==> src/rtl/xor_checksum.sv <==
// Frame XOR checksum: folds every accepted word of a frame into one word and
// presents it with length, parity, truncation and (in check mode) error flags.
module xor_checksum #(
  parameter int WIDTH   = 8,
  parameter int MAX_LEN = 16,
  parameter int MODE    = 0
) (
  input  logic                           clk,
  input  logic                           rst,
  input  logic                           in_valid,
  output logic                           in_ready,
  input  logic [WIDTH-1:0]               in_data,
  input  logic                           in_last,
  output logic                           out_valid,
  input  logic                           out_ready,
  output logic [WIDTH-1:0]               out_sum,
  output logic                           out_parity,
  output logic [$clog2(MAX_LEN+1)-1:0]   out_len,
  output logic                           out_trunc,
  output logic                           out_err
);

  localparam int LEN_W = $clog2(MAX_LEN + 1);
  localparam logic [LEN_W-1:0] MAX_CNT = LEN_W'(MAX_LEN);

  typedef enum logic [1:0] {
    IDLE  = 2'd0,
    ACCUM = 2'd1,
    HOLD  = 2'd2
  } state_t;

  state_t            state_q, state_d;
  logic [WIDTH-1:0]  acc_q, acc_d;
  logic [LEN_W-1:0]  cnt_q, cnt_d;
  logic              trunc_q, trunc_d;

  logic [WIDTH-1:0]  acc_nxt;
  logic [LEN_W-1:0]  cnt_nxt;
  logic              hold;

  always_ff @(posedge clk) begin
    if (rst) begin
      state_q <= IDLE;
      acc_q   <= '0;
      cnt_q   <= '0;
      trunc_q <= 1'b0;
    end else begin
      state_q <= state_d;
      acc_q   <= acc_d;
      cnt_q   <= cnt_d;
      trunc_q <= trunc_d;
    end
  end

  // The first word of a frame replaces the accumulator; cnt never passes
  // MAX_LEN because reaching it always closes the frame.
  always_comb begin
    acc_nxt = (state_q == ACCUM) ? (acc_q ^ in_data) : in_data;
    cnt_nxt = (state_q == ACCUM) ? (cnt_q + LEN_W'(1)) : LEN_W'(1);
  end

  always_comb begin
    state_d   = state_q;
    acc_d     = acc_q;
    cnt_d     = cnt_q;
    trunc_d   = trunc_q;
    in_ready  = 1'b0;
    out_valid = 1'b0;
    case (state_q)
      IDLE, ACCUM: begin
        in_ready = 1'b1;
        if (in_valid) begin
          acc_d = acc_nxt;
          cnt_d = cnt_nxt;
          if (in_last || (cnt_nxt == MAX_CNT)) begin
            state_d = HOLD;
            trunc_d = !in_last;
          end else begin
            state_d = ACCUM;
            trunc_d = 1'b0;
          end
        end
      end
      HOLD: begin
        out_valid = 1'b1;
        if (out_ready) begin
          state_d = IDLE;
        end
      end
      default: begin
        state_d = IDLE;
      end
    endcase
  end

  // Result fields are only visible while a frame result is being offered.
  assign hold       = (state_q == HOLD);
  assign out_sum    = hold ? acc_q : '0;
  assign out_parity = ^out_sum;
  assign out_len    = hold ? cnt_q : '0;
  assign out_trunc  = hold & trunc_q;
  assign out_err    = (MODE == 1) && hold && (|acc_q);

endmodule

==> config.mk <==
export PLATFORM = ihp-sg13g2
export DESIGN_NAME = xor_checksum
export DESIGN_NICKNAME = d
export VERILOG_FILES = /design/src/rtl/xor_checksum.sv
export SDC_FILE = /design/constraint.sdc
export NUM_CORES = 1
export LEC_CHECK = 0
export ABC_AREA = 1
export BUFFER_PORTS_ARGS = -buffer_cell sg13g2_buf_2
export CELL_PAD_IN_SITES_DETAIL_PLACEMENT = 1
export CELL_PAD_IN_SITES_GLOBAL_PLACEMENT = 1
export CORE_MARGIN = 17
export CORE_UTILIZATION = 40
export CTS_CLUSTER_SIZE = 8
export DETAILED_ROUTE_END_ITERATION = 8
export PLACE_DENSITY_LB_ADDON = 0.1
export SLEW_MARGIN = 10
export SYNTH_ARGS = -nofsm -noshare
export SYNTH_HDL_FRONTEND = slang
export SYNTH_SLANG_ARGS = --single-unit
==> constraint.sdc <==
create_clock -name clk -period 1 [get_ports clk]
set_clock_uncertainty 0.05 [all_clocks]
set_input_delay 0.15 -clock clk [delete_from_list [all_inputs] [get_ports clk]]
set_output_delay 0.15 -clock clk [all_outputs]
set_load 0.02 [all_outputs]
# After elaboration in Yosys (flattened, before gate mapping)
# Cells that the tools add are included.
# totals
reg_bits	16
elab_cells	30
# classes
addsub	1
n_eq_ne	5
mux	11
bitwise	2
n_reduce_logical	7
# op_table
operator	n
$mux 8	2
$mux 5	2
$reduce_xor 8->1	1
$xor 8x8->8	1
$mux 2	3
$add 5x1->5 const B	1
$eq 5x5->1 const B	1
$ne 2x2->1 const B	2
$pmux 2 s2	1
$reduce_and 2->1	2
$mux 1	3
$eq 2x1->1 const B	1
$eq 2x2->1 const B	1
$logic_not 2->1	1
$reduce_or 2->1	1
$and 1x1->1	1
$logic_not 1->1	1
$logic_or 1x1->1	1

# Depth between registers and ports, before layout
# Gate-level depths: netlist (run 1).
# depth
depth_word	7
depth_mapped	9

# Worst setup path after synthesis (run 1)
# No wires, ideal clock.
# synth_timing
kind	register to output
start	register state_q[1]
end	output out_parity
arrival_time_ns	0.895
setup_slack_ns	-0.095
stages_incl_launch_ff	10
path_buffers	0
path_cell_list	dfrbpq_1 > inv_4 > nor2_2 > nand3_1 > inv_1 > nor2_1 > nand2_1 > nand2_1 > nand2_1 > nand2_1
# synth_between
elab_chain_len	3
# synth_lines
item	line_no	rtl
from (decl)	32	state_t state_q, state_d;
from (signal assigned)	48	state_q <= state_d;
$eq 2x2->1	97	assign hold = (state_q == HOLD);
$mux 8	98	assign out_sum = hold ? acc_q : '0;
$reduce_xor 8->1	99	assign out_parity = ^out_sum;
to (decl)	17	output logic out_parity,
# Every way passes these cells.

# Worst setup path in the final report (run 1)
# layout_timing
start	register state_q[0]
end	output out_parity
# The elaborated chain is that of the path after synthesis.

==> impl_metrics.ini, run 1 <==
[outcome]
status = finished, violations left
failed_checks = negative setup slack

[cells_and_area]
diodes = 0
drive_above_1_share_pct = 38.0
area_growth_pct = 51.8
ff_latch_area_um2 = 787
layout.cells.non_filler = 237
multi_input_area_um2 = 1100
num-fill-cells = 355
nets = 249
fin_util_pct = 66.7

[placed_design]
place_hpwl_mm = 4.13
dpl.cell_count = 219
routabilityCongestion = 0.490
portBuffers = 29

[cts]
worstSkewPairLatency_ps = 180
root_buffer = buf_2
clkTransAtPathRegs_ps = 50
cts_max_level = 2
cts.path.max_buffers = 2
cts_sinks = 16
numCtsBuffers = 5
cts_tree = done

[floorplanning]
rows = 17
fp.dieH_um = 104
initial_core_util_pct = 44.0
die_area_um2 = 10800
core_area_um2 = 4440
io_pins = 31
taps = 0
dieWidth_um = 104

[route]
wire_per_inst_um = 23.8
vias = 1303
routed_via_density = 5.50
wl_metal2_mm = 3.14
highest_layer = Metal4
drc = 0
drt-initial-drc-count = 68
ant_nets = 0
wl_metal4_um = 444
firstDrtPassIters = 4
wl_mm = 5.64
route.metal3.wl_mm = 2.06

[synth]
synth-seq-cells = 16
avgSynthCellArea_um2 = 12.5
yosys.area.top_type = dfrbpq_1
ys_top_cells_by_area = dfrbpq_1 40%, nor3_1 9.3%, nor2_1 7.4%
yosys-top-cells-count = 25 x inv_1, 20 x nor2_1, 20 x nor3_1
ys_dominant_reg_cell = dfrbpq_1
syn_area_um2 = 1950
synth.distinct_cells = 20
yosysTopAreaCellShare_pct = 40.2
syn-instance-count = 156
synth_most_common_cell = inv_1
yosysWarningCount = 1
seq_area_frac_synth_pct = 40.2

[critical_path]
reg2reg_to = acc_q[3]$_SDFFE_PP0P_
cpMostUsedCell = nand2_2
reg2reg_from = state_q[1]$_SDFFE_PP0P_
critPathSlowestCell = dfrbpq_2
worstSetupStartpointType = register
critical_path.top_delay_family = simple AND/OR/NAND/NOR gates
slowest_delay_ps = 210
criticalPathCategory = reg2out
reg2reg_depth = 8
path_cells = inv_4 -> nand2_2 -> buf_8 -> nor2_2 -> nand2_2 -> nand2_2 -> nand2_1 -> nand2_1 -> nand2_1 -> nand2_2 -> buf_8
crit_path_end_kind = output port
path_buf_inv = 3
r2r_setup_slack_ps = -90
crit_required_ps = 800
worstPathMaxFanout = 7
worstPathArrival_ps = 1110

[worst_hold_path]
hold-path-endpoint = trunc_q$_SDFFE_PP0P_
hold_depth = 2
hold_start = rst
hold_path.class = in2reg

[sta]
min_period_ps = 1310
tightest_slew_ps = 192
setup_viol = 26
finalMaxSlewViolations = 0
worst_slack_ps = -309
drv_fanout = 0
hold_viol = 0
min_period_over_period_pct = 131
rsz0062_at_grt = yes
holdWs_ps = 47.9
max-slew-margin-rel_pct = 92.3
fmax_mhz = 764

[power_and_ir_drop]
power_density_nw_per_um2 = 512
ir_drop_mv = 4.79
p_leak_nw = 78.1

[grt]
grt_pass1_wl_mm = 8.55
grt_pass1_vias = 1363
antenna_found_initial = 0
grt_overflow = 0
groute.usage.overall_pct = 7.21
grt_max_degree = 9

[flow_run]
maxCapViolCount = 0
worst register-to-register path: stages (launching register included):
cell and delay [ps]:
dfrbpq_2 220, inv_4 30, buf_1 80, buf_8 80, nand2_2 100, buf_1 100, buf_2 100, nor4_1 130
nor3_1 70
flip-flops by register name (all words and copies together) (netlist names):
register and count:
acc_q 8, cnt_q 5, state_q 2, trunc_q 1
final cells by class:
class                           count  area share (%)
Sequential cell                    16            26.6
Clock buffer                        8            2.27
Timing Repair Buffer               64            24.4
Multi-Input combinational cell    105            37.0
Tie cell                           17            4.16
Inverter                           27            5.57
repair_timing:
item,4_1_cts,5_1_grt
hold buffers,0,0
pin swaps,5,11
setup buffers,11,5
gates resized for setup,11,39
endpoints found under the setup margin,21,31
power by group:
part | total [mW] | internal [mW] | switching (mW)
sequential | 0.924 | 0.902 | 0.0221
combinational | 0.300 | 0.130 | 0.170
clock | 0.293 | 0.133 | 0.160
total | 1.52 | 1.16 | 0.353
through the flow:
| step | power, mW | TNS, ps | worst slack (ps) | instance area, um^2 |
|---|---|---|---|---|
| 4_1_cts | 1.46 | -1290 | -290 | 2690 |
| 6_report | 1.52 | -1850 | -309 | 2960 |
| 3_3_place_gp | 1.15 | -86.3 | -86.3 | 2510 |
| 5_1_grt | 1.59 | -3900 | -449 | 2960 |
| 2_1_floorplan | 1.06 | -34.0 | -34.0 | 2070 |
| 3_5_place_dp | 1.16 | -172 | -125 | 2510 |
layout by cell type (no fill, tap or decap):
cell type / n
nor2b_1: 2
nand3_1: 8
a21oi_1: 1
tielo: 1
buf_4: 1
o21ai_1: 3
nor2_1: 14
nor3_2: 7
dfrbpq_1: 14
inv_4: 3
a21oi_2: 1
a22oi_1: 8
nor3_1: 13
dfrbpq_2: 2
xnor2_1: 3
tiehi: 16
nor4_2: 4
buf_8: 12
nor2_2: 10
nor2b_2: 2
inv_1: 23
buf_1: 23
buf_2: 36
nand2_1: 13
nor4_1: 5
inv_2: 1
nand2_2: 11
layer usage:
layer   GRT usage [%]  vias up
Metal5              0        -
Metal4          0.496        0
Metal3           9.46       63
Metal2           20.4      579
Metal1              -      661
kinds of logic (layout without fill, tap and decap cells):
| group | Yosys count | after routing | synth area share, % |
|---|---|---|---|
| AO/OA/AOI/OAI | 13 | 13 | 6.77 |
| XOR/XNOR | 3 | 3 | 2.23 |
| buffers and inverters | 33 | 99 | 10.5 |
| flip-flops | 16 | 16 | 40.2 |
| other | 2 | 17 | 0.744 |
| AND/OR/NAND/NOR | 89 | 89 | 39.6 |
how the worst max path moves through the flow:
| stage | from | endpoint | slack, ps | depth (start not counted) |
|---|---|---|---|---|
| finish | state_q[0]$_SDFFE_PP0P_ | out_parity | -310 | 11 |
| floorplan | state_q[1]$_SDFFE_PP0P_ | out_parity | -30 | 9 |
| global route | state_q[0]$_SDFFE_PP0P_ | out_parity | -450 | 10 |
| detailed placement | state_q[1]$_SDFFE_PP0P_ | out_parity | -130 | 10 |
| global placement | state_q[1]$_SDFFE_PP0P_ | out_parity | -90 | 10 |
| CTS | state_q[0]$_SDFFE_PP0P_ | out_parity | -290 | 10 |
Power figures use the tool's default switching activity.
==> run 2: changes to the inputs <==
--- a/config.mk
+++ b/config.mk
@@ -14,6 +14,7 @@
 export CTS_CLUSTER_SIZE = 8
 export DETAILED_ROUTE_END_ITERATION = 8
 export PLACE_DENSITY_LB_ADDON = 0.1
+export SKIP_CTS_REPAIR_TIMING = 1
 export SLEW_MARGIN = 10
 export SYNTH_ARGS = -nofsm -noshare
 export SYNTH_HDL_FRONTEND = slang
==> impl_metrics.ini, run 2 (synthesized netlist as in run 1, its figures left out) <==
[cells_and_area]
regMostFlops = acc_q
area_growth_pct = 48.2
nets = 247
layout_commonest_cell = buf_2
post-route-cell-area_um2 = 2890
layout_common_cells = 37 x buf_2, 23 x inv_1, 22 x buf_1
largest_reg_flops = 8
top_regs = acc_q (8), cnt_q (5), state_q (2)
drive_above_1_share_pct = 36.2
diodes = 0

[floorplanning]
core_area_um2 = 4440
rows = 17
initial_core_util_pct = 44.0
dieWidth_um = 104
io_pins = 31
taps = 0
fp.dieH_um = 104
die_area_um2 = 10800

[critical_path]
crit_end = out_parity
slowest_delay_ps = 210
critical_path.top_delay_family = simple AND/OR/NAND/NOR gates
cpMostUsedCell = nand2_2
r2r_setup_slack_ps = -150
crit_required_ps = 800
path_buf_inv = 3
reg2reg_depth = 10
path_cells = inv_4 -> nand2_2 -> buf_1 -> nor3_1 -> nor2_1 -> nand2_1 -> nand2_1 -> nand2_2 -> nand2_2 -> buf_8
startpoint = state_q[0]$_SDFFE_PP0P_
path_depth = 10
worstPathArrival_ps = 1130
criticalPathCategory = reg2out
worstSetupStartpointType = register
reg2reg_to = cnt_q[4]$_SDFFE_PP0P_
reg2reg_from = state_q[1]$_SDFFE_PP0P_
critPathSlowestCell = dfrbpq_2
worstPathMaxFanout = 4
crit_path_end_kind = output port

[power_and_ir_drop]
netSwitchingFraction_pct = 23.0
internal_power_mw = 1.16
seqPwrFrac_pct = 61.2
p_total_mw = 1.51
p_leak_nw = 82.8
p_comb_share_pct = 19.5
power_density_nw_per_um2 = 522
ir_drop_mv = 4.75
pwr-share-clk_pct = 19.3
power_switching_mw = 0.347

[route]
wl_mm = 5.53
vias = 1256
wl_metal2_mm = 3.26
wire_per_inst_um = 23.5
wl_metal4_um = 269
drt-initial-drc-count = 65
ant_nets = 0
routed_via_density = 5.34
route.metal3.wl_mm = 2.00
firstDrtPassIters = 4
drc = 0

[placed_design]
routabilityCongestion = 0.490
portBuffers = 29
placed_cell_area_um2 = 2510
place_hpwl_mm = 4.13

[outcome]
status = finished, violations left
failed_checks = negative setup slack

[flow_run]
maxCapViolCount = 0

[sta]
max-slew-margin-rel_pct = 92.1
hold_viol = 0
min_period_over_period_pct = 133
worst_slack_ps = -331
rsz0062_at_grt = yes
fmax_mhz = 751
tightest_slew_ps = 197
drv_fanout = 0
finalMaxSlewViolations = 0
min_period_ps = 1330
setup_viol = 29

[cts]
cts_sinks = 16
clkTransAtPathRegs_ps = 50
numCtsBuffers = 5
root_buffer = buf_2
cts.path.max_buffers = 2
cts_tree = done
cts_max_level = 2
worstSkewPairLatency_ps = 190

[grt]
grt_pass1_wl_mm = 8.22
antenna_found_initial = 0
grt_max_degree = 9
groute.usage.overall_pct = 6.90
grt_overflow = 0
grt_pass1_vias = 1308

[worst_hold_path]
hold_path.class = in2reg
==> run 2: layer usage <==
layer	track usage, %	part of all wire, %
Metal2	19.5	59
Metal3	9.12	36
Metal4	0.406	4.9
Metal5	0	0
==> run 2: cell type report <==
cell class | count | area, um^2
Fill cell | 350 | 1550
Multi-Input combinational cell | 105 | 1080
Sequential cell | 16 | 787
Timing Repair Buffer | 62 | 670
Inverter | 27 | 165
Tie cell | 17 | 123
Clock buffer | 8 | 67.1
==> run 2: power by group through the flow <==
stage / combinational, mW / clock (mW) / sequential (mW)
2_1_floorplan: 0.125 / 0 / 0.931
3_3_place_gp: 0.219 / 0 / 0.934
3_5_place_dp: 0.229 / 0 / 0.936
4_1_cts: 0.230 / 0.296 / 0.922
5_1_grt: 0.322 / 0.335 / 0.924
6_report: 0.295 / 0.291 / 0.924
==> run 2: worst min path at each step <==
stage	start	endpoint	slack [ps]	depth (start not counted)
floorplan	cnt_q[1]$_SDFFE_PP0P_	cnt_q[1]$_SDFFE_PP0P_	220	2
global placement	trunc_q$_SDFFE_PP0P_	trunc_q$_SDFFE_PP0P_	240	2
CTS	rst	trunc_q$_SDFFE_PP0P_	50	2
detailed placement	cnt_q[1]$_SDFFE_PP0P_	cnt_q[1]$_SDFFE_PP0P_	240	2
global route	rst	trunc_q$_SDFFE_PP0P_	40	2
finish	rst	trunc_q$_SDFFE_PP0P_	60	2
==> run 2: metrics by stage <==
stage,TNS [ps],cells,hold slack [ps],worst slack [ps],util (%)
6_report,-3420,235,63.1,-331,65.2
5_1_grt,-5520,235,44.8,-462,65.2
4_1_cts,-2060,227,45.2,-340,58.0
3_5_place_dp,-172,219,241,-125,56.5
3_3_place_gp,-86.3,219,241,-86.3,56.5
2_1_floorplan,-34.0,171,225,-34.0,-
==> run 3: changes to the inputs <==
--- a/config.mk
+++ b/config.mk
@@ -5,12 +5,12 @@
 export SDC_FILE = /design/constraint.sdc
 export NUM_CORES = 1
 export LEC_CHECK = 0
-export ABC_AREA = 1
+export ABC_AREA = 0
 export BUFFER_PORTS_ARGS = -buffer_cell sg13g2_buf_2
 export CELL_PAD_IN_SITES_DETAIL_PLACEMENT = 1
 export CELL_PAD_IN_SITES_GLOBAL_PLACEMENT = 1
 export CORE_MARGIN = 17
-export CORE_UTILIZATION = 40
+export CORE_UTILIZATION = 41
 export CTS_CLUSTER_SIZE = 8
 export DETAILED_ROUTE_END_ITERATION = 8
 export PLACE_DENSITY_LB_ADDON = 0.1
==> impl_metrics.ini, run 3 <==
[cts]
worstSkewPairLatency_ps = 190
numCtsBuffers = 5
cts_max_level = 2
cts_sinks = 16
root_buffer = buf_2
clkTransAtPathRegs_ps = 50
cts_tree = done
cts.path.max_buffers = 2

[critical_path]
reg2reg_from = state_q[1]$_SDFFE_PP0P_
critical_path.top_delay_family = XOR/XNOR gates
slowest_delay_ps = 200
critPathSlowestCell = dfrbpq_1
worstPathMaxFanout = 2
path_cells = xnor2_1 -> xnor2_1 -> xnor2_1 -> and2_1 -> buf_2
r2r_setup_slack_ps = 30
reg2reg_to = acc_q[6]$_SDFFE_PP0P_
criticalPathCategory = reg2out
crit_required_ps = 800
worstSetupStartpointType = register
cpMostUsedCell = xnor2_1
path_buf_inv = 1
reg2reg_depth = 6
worstPathArrival_ps = 950
crit_path_end_kind = output port

[floorplanning]
initial_core_util_pct = 43.7
rows = 17
taps = 0
io_pins = 31
dieWidth_um = 102
fp.dieH_um = 102
core_area_um2 = 4320
die_area_um2 = 10400

[synth]
yosys-top-cells-count = 17 x and2_1, 16 x dfrbpq_1, 13 x nor2_1, 13 x o21ai_1, 10 x a22oi_1
synth_compound_area_share_pct = 14.6
yosysTopAreaCellShare_pct = 41.6
synth_comb_area_leader = simple AND/OR/NAND/NOR gates
ys_top_cells_by_area = dfrbpq_1 42%, and2_1 8.2%, mux2_1 7.7%
ys_dominant_reg_cell = dfrbpq_1
synth-seq-cells = 16
yosys.area.top_type = dfrbpq_1
synth_most_common_cell = and2_1
syn-instance-count = 122
synthSimpleGateAreaFrac_pct = 23.0
synthXorXnorAreaFrac_pct = 5.39
syn_area_um2 = 1890
synth.distinct_cells = 26
avgSynthCellArea_um2 = 15.5
yosysWarningCount = 1
seq_area_frac_synth_pct = 41.6
synthMuxAreaShare_pct = 7.70

[grt]
grt_max_degree = 9
grt_pass1_vias = 1063
grtUsagemetal4_pct = 0
groute.usage.overall_pct = 6.20
grt_pass1_wl_mm = 6.88
grt_overflow = 0
grt_util_metal2_pct = 18.2
antenna_found_initial = 0
metal3_usage_pct = 8.12
top_usage_layer = Metal2

[sta]
drv_fanout = 0
holdWs_ps = 108
min_period_over_period_pct = 115
fmax_mhz = 867
min_period_ps = 1150
rsz0062_at_grt = yes
finalMaxSlewViolations = 0
setup_viol = 14
tightest_slew_ps = 187
max-slew-margin-rel_pct = 92.5
hold_viol = 0
worst_slack_ps = -154

[route]
wl_mm = 4.67
wl_metal2_mm = 2.79
ant_nets = 0
drc = 0
wl_metal4_um = 220
routed_via_density = 5.39
vias = 1046
wire_per_inst_um = 24.1
firstDrtPassIters = 4
route.metal3.wl_mm = 1.66
drt-initial-drc-count = 68

[power_and_ir_drop]
ir_drop_mv = 3.66
p_leak_nw = 101
power_density_nw_per_um2 = 547
p_total_mw = 1.44

[cells_and_area]
layout_common_cells = 33 x buf_2, 21 x buf_1, 16 x and2_1, 16 x tiehi
regMostFlops = acc_q
area_growth_pct = 39.7
layout_commonest_cell = buf_2
top_regs = acc_q (8), cnt_q (5), state_q (2)
drive_above_1_share_pct = 29.4
largest_reg_flops = 8
nets = 209
diodes = 0

[flow_run]
maxCapViolCount = 0

[worst_hold_path]
hold-path-endpoint = state_q[1]$_SDFFE_PP0P_
hold_path.class = in2reg
hold_depth = 3
hold_start = out_ready

[outcome]
failed_checks = negative setup slack
status = finished, violations left

[placed_design]
portBuffers = 29
routabilityCongestion = 0.478
place_hpwl_mm = 3.49
-- run 3: cell types whose count changed after synthesis, sizes merged, moves of 9 or more --
cell,change
and2,+17
inv,-24
nand2,-20
nor2,-10
nor3,-13
nor4,-9
o21ai,+10
-- run 3: logic make-up (layout without fill, tap and decap cells) --
group	count (synthesis)	in the layout
AND/OR/NAND/NOR	50	50
AO/OA/AOI/OAI	28	28
flip-flops	16	16
buffers and inverters	11	68
multiplexers	8	8
XOR/XNOR	7	7
other	2	17
-- run 3: cell type report --
class	count	area (um^2)
clock buffers	5	45.4
fillers	312	1680
inverters	3	27.2
multi-input cells	93	982
flip-flops and latches	16	791
tie cells	17	123
repair buffers	60	666
-- run 3: how the worst max path moves through the flow --
stage / from / endpoint / slack (ps) / cells after the start
after global placement: in_valid / acc_q[2]$_SDFFE_PP0P_ / 20 / 6
final: acc_q[5]$_SDFFE_PP0P_ / out_parity / -150 / 5
after detailed placement: in_valid / acc_q[4]$_SDFFE_PP0P_ / -20 / 6
after global routing: acc_q[5]$_SDFFE_PP0P_ / out_parity / -260 / 5
after CTS: state_q[1]$_SDFFE_PP0P_ / out_sum[6] / -190 / 5
after floorplan: state_q[1]$_SDFFE_PP0P_ / out_len[1] / 70 / 4
-- run 3: metal layers --
metal   up-vias  part of all wire, %
Metal1      556                    -
Metal2      458                   60
Metal3       32                   36
Metal4        0                  4.7
Metal5        -                    0
-- run 3: stage by stage --
stage	setup TNS (ps)	cell area (um^2)	utilization (%)	cells	setup slack, ps
after floorplan	0	1990	-	137	73.1
after global placement	0	2330	54.0	182	24.2
after detailed placement	-76.7	2330	54.0	182	-16.4
after CTS	-2080	2380	55.0	187	-188
after global routing	-1890	2630	61.0	194	-259
final	-689	2630	61.0	194	-154
-- run 3: where the power goes --
part           internal, mW  total [mW]  switching (mW)
sequential            0.902       0.916          0.0141
clock                0.0989       0.245           0.146
combinational         0.144       0.280           0.136
total                  1.14        1.44           0.296
-- run 3: worst register-to-register path, stage delays in order, from the launching register on --
cell and delay (ps):
dfrbpq_2 220, buf_8 80, nor2b_2 120, buf_8 120, mux2_1 120, a22oi_1 80
nor2_1 60
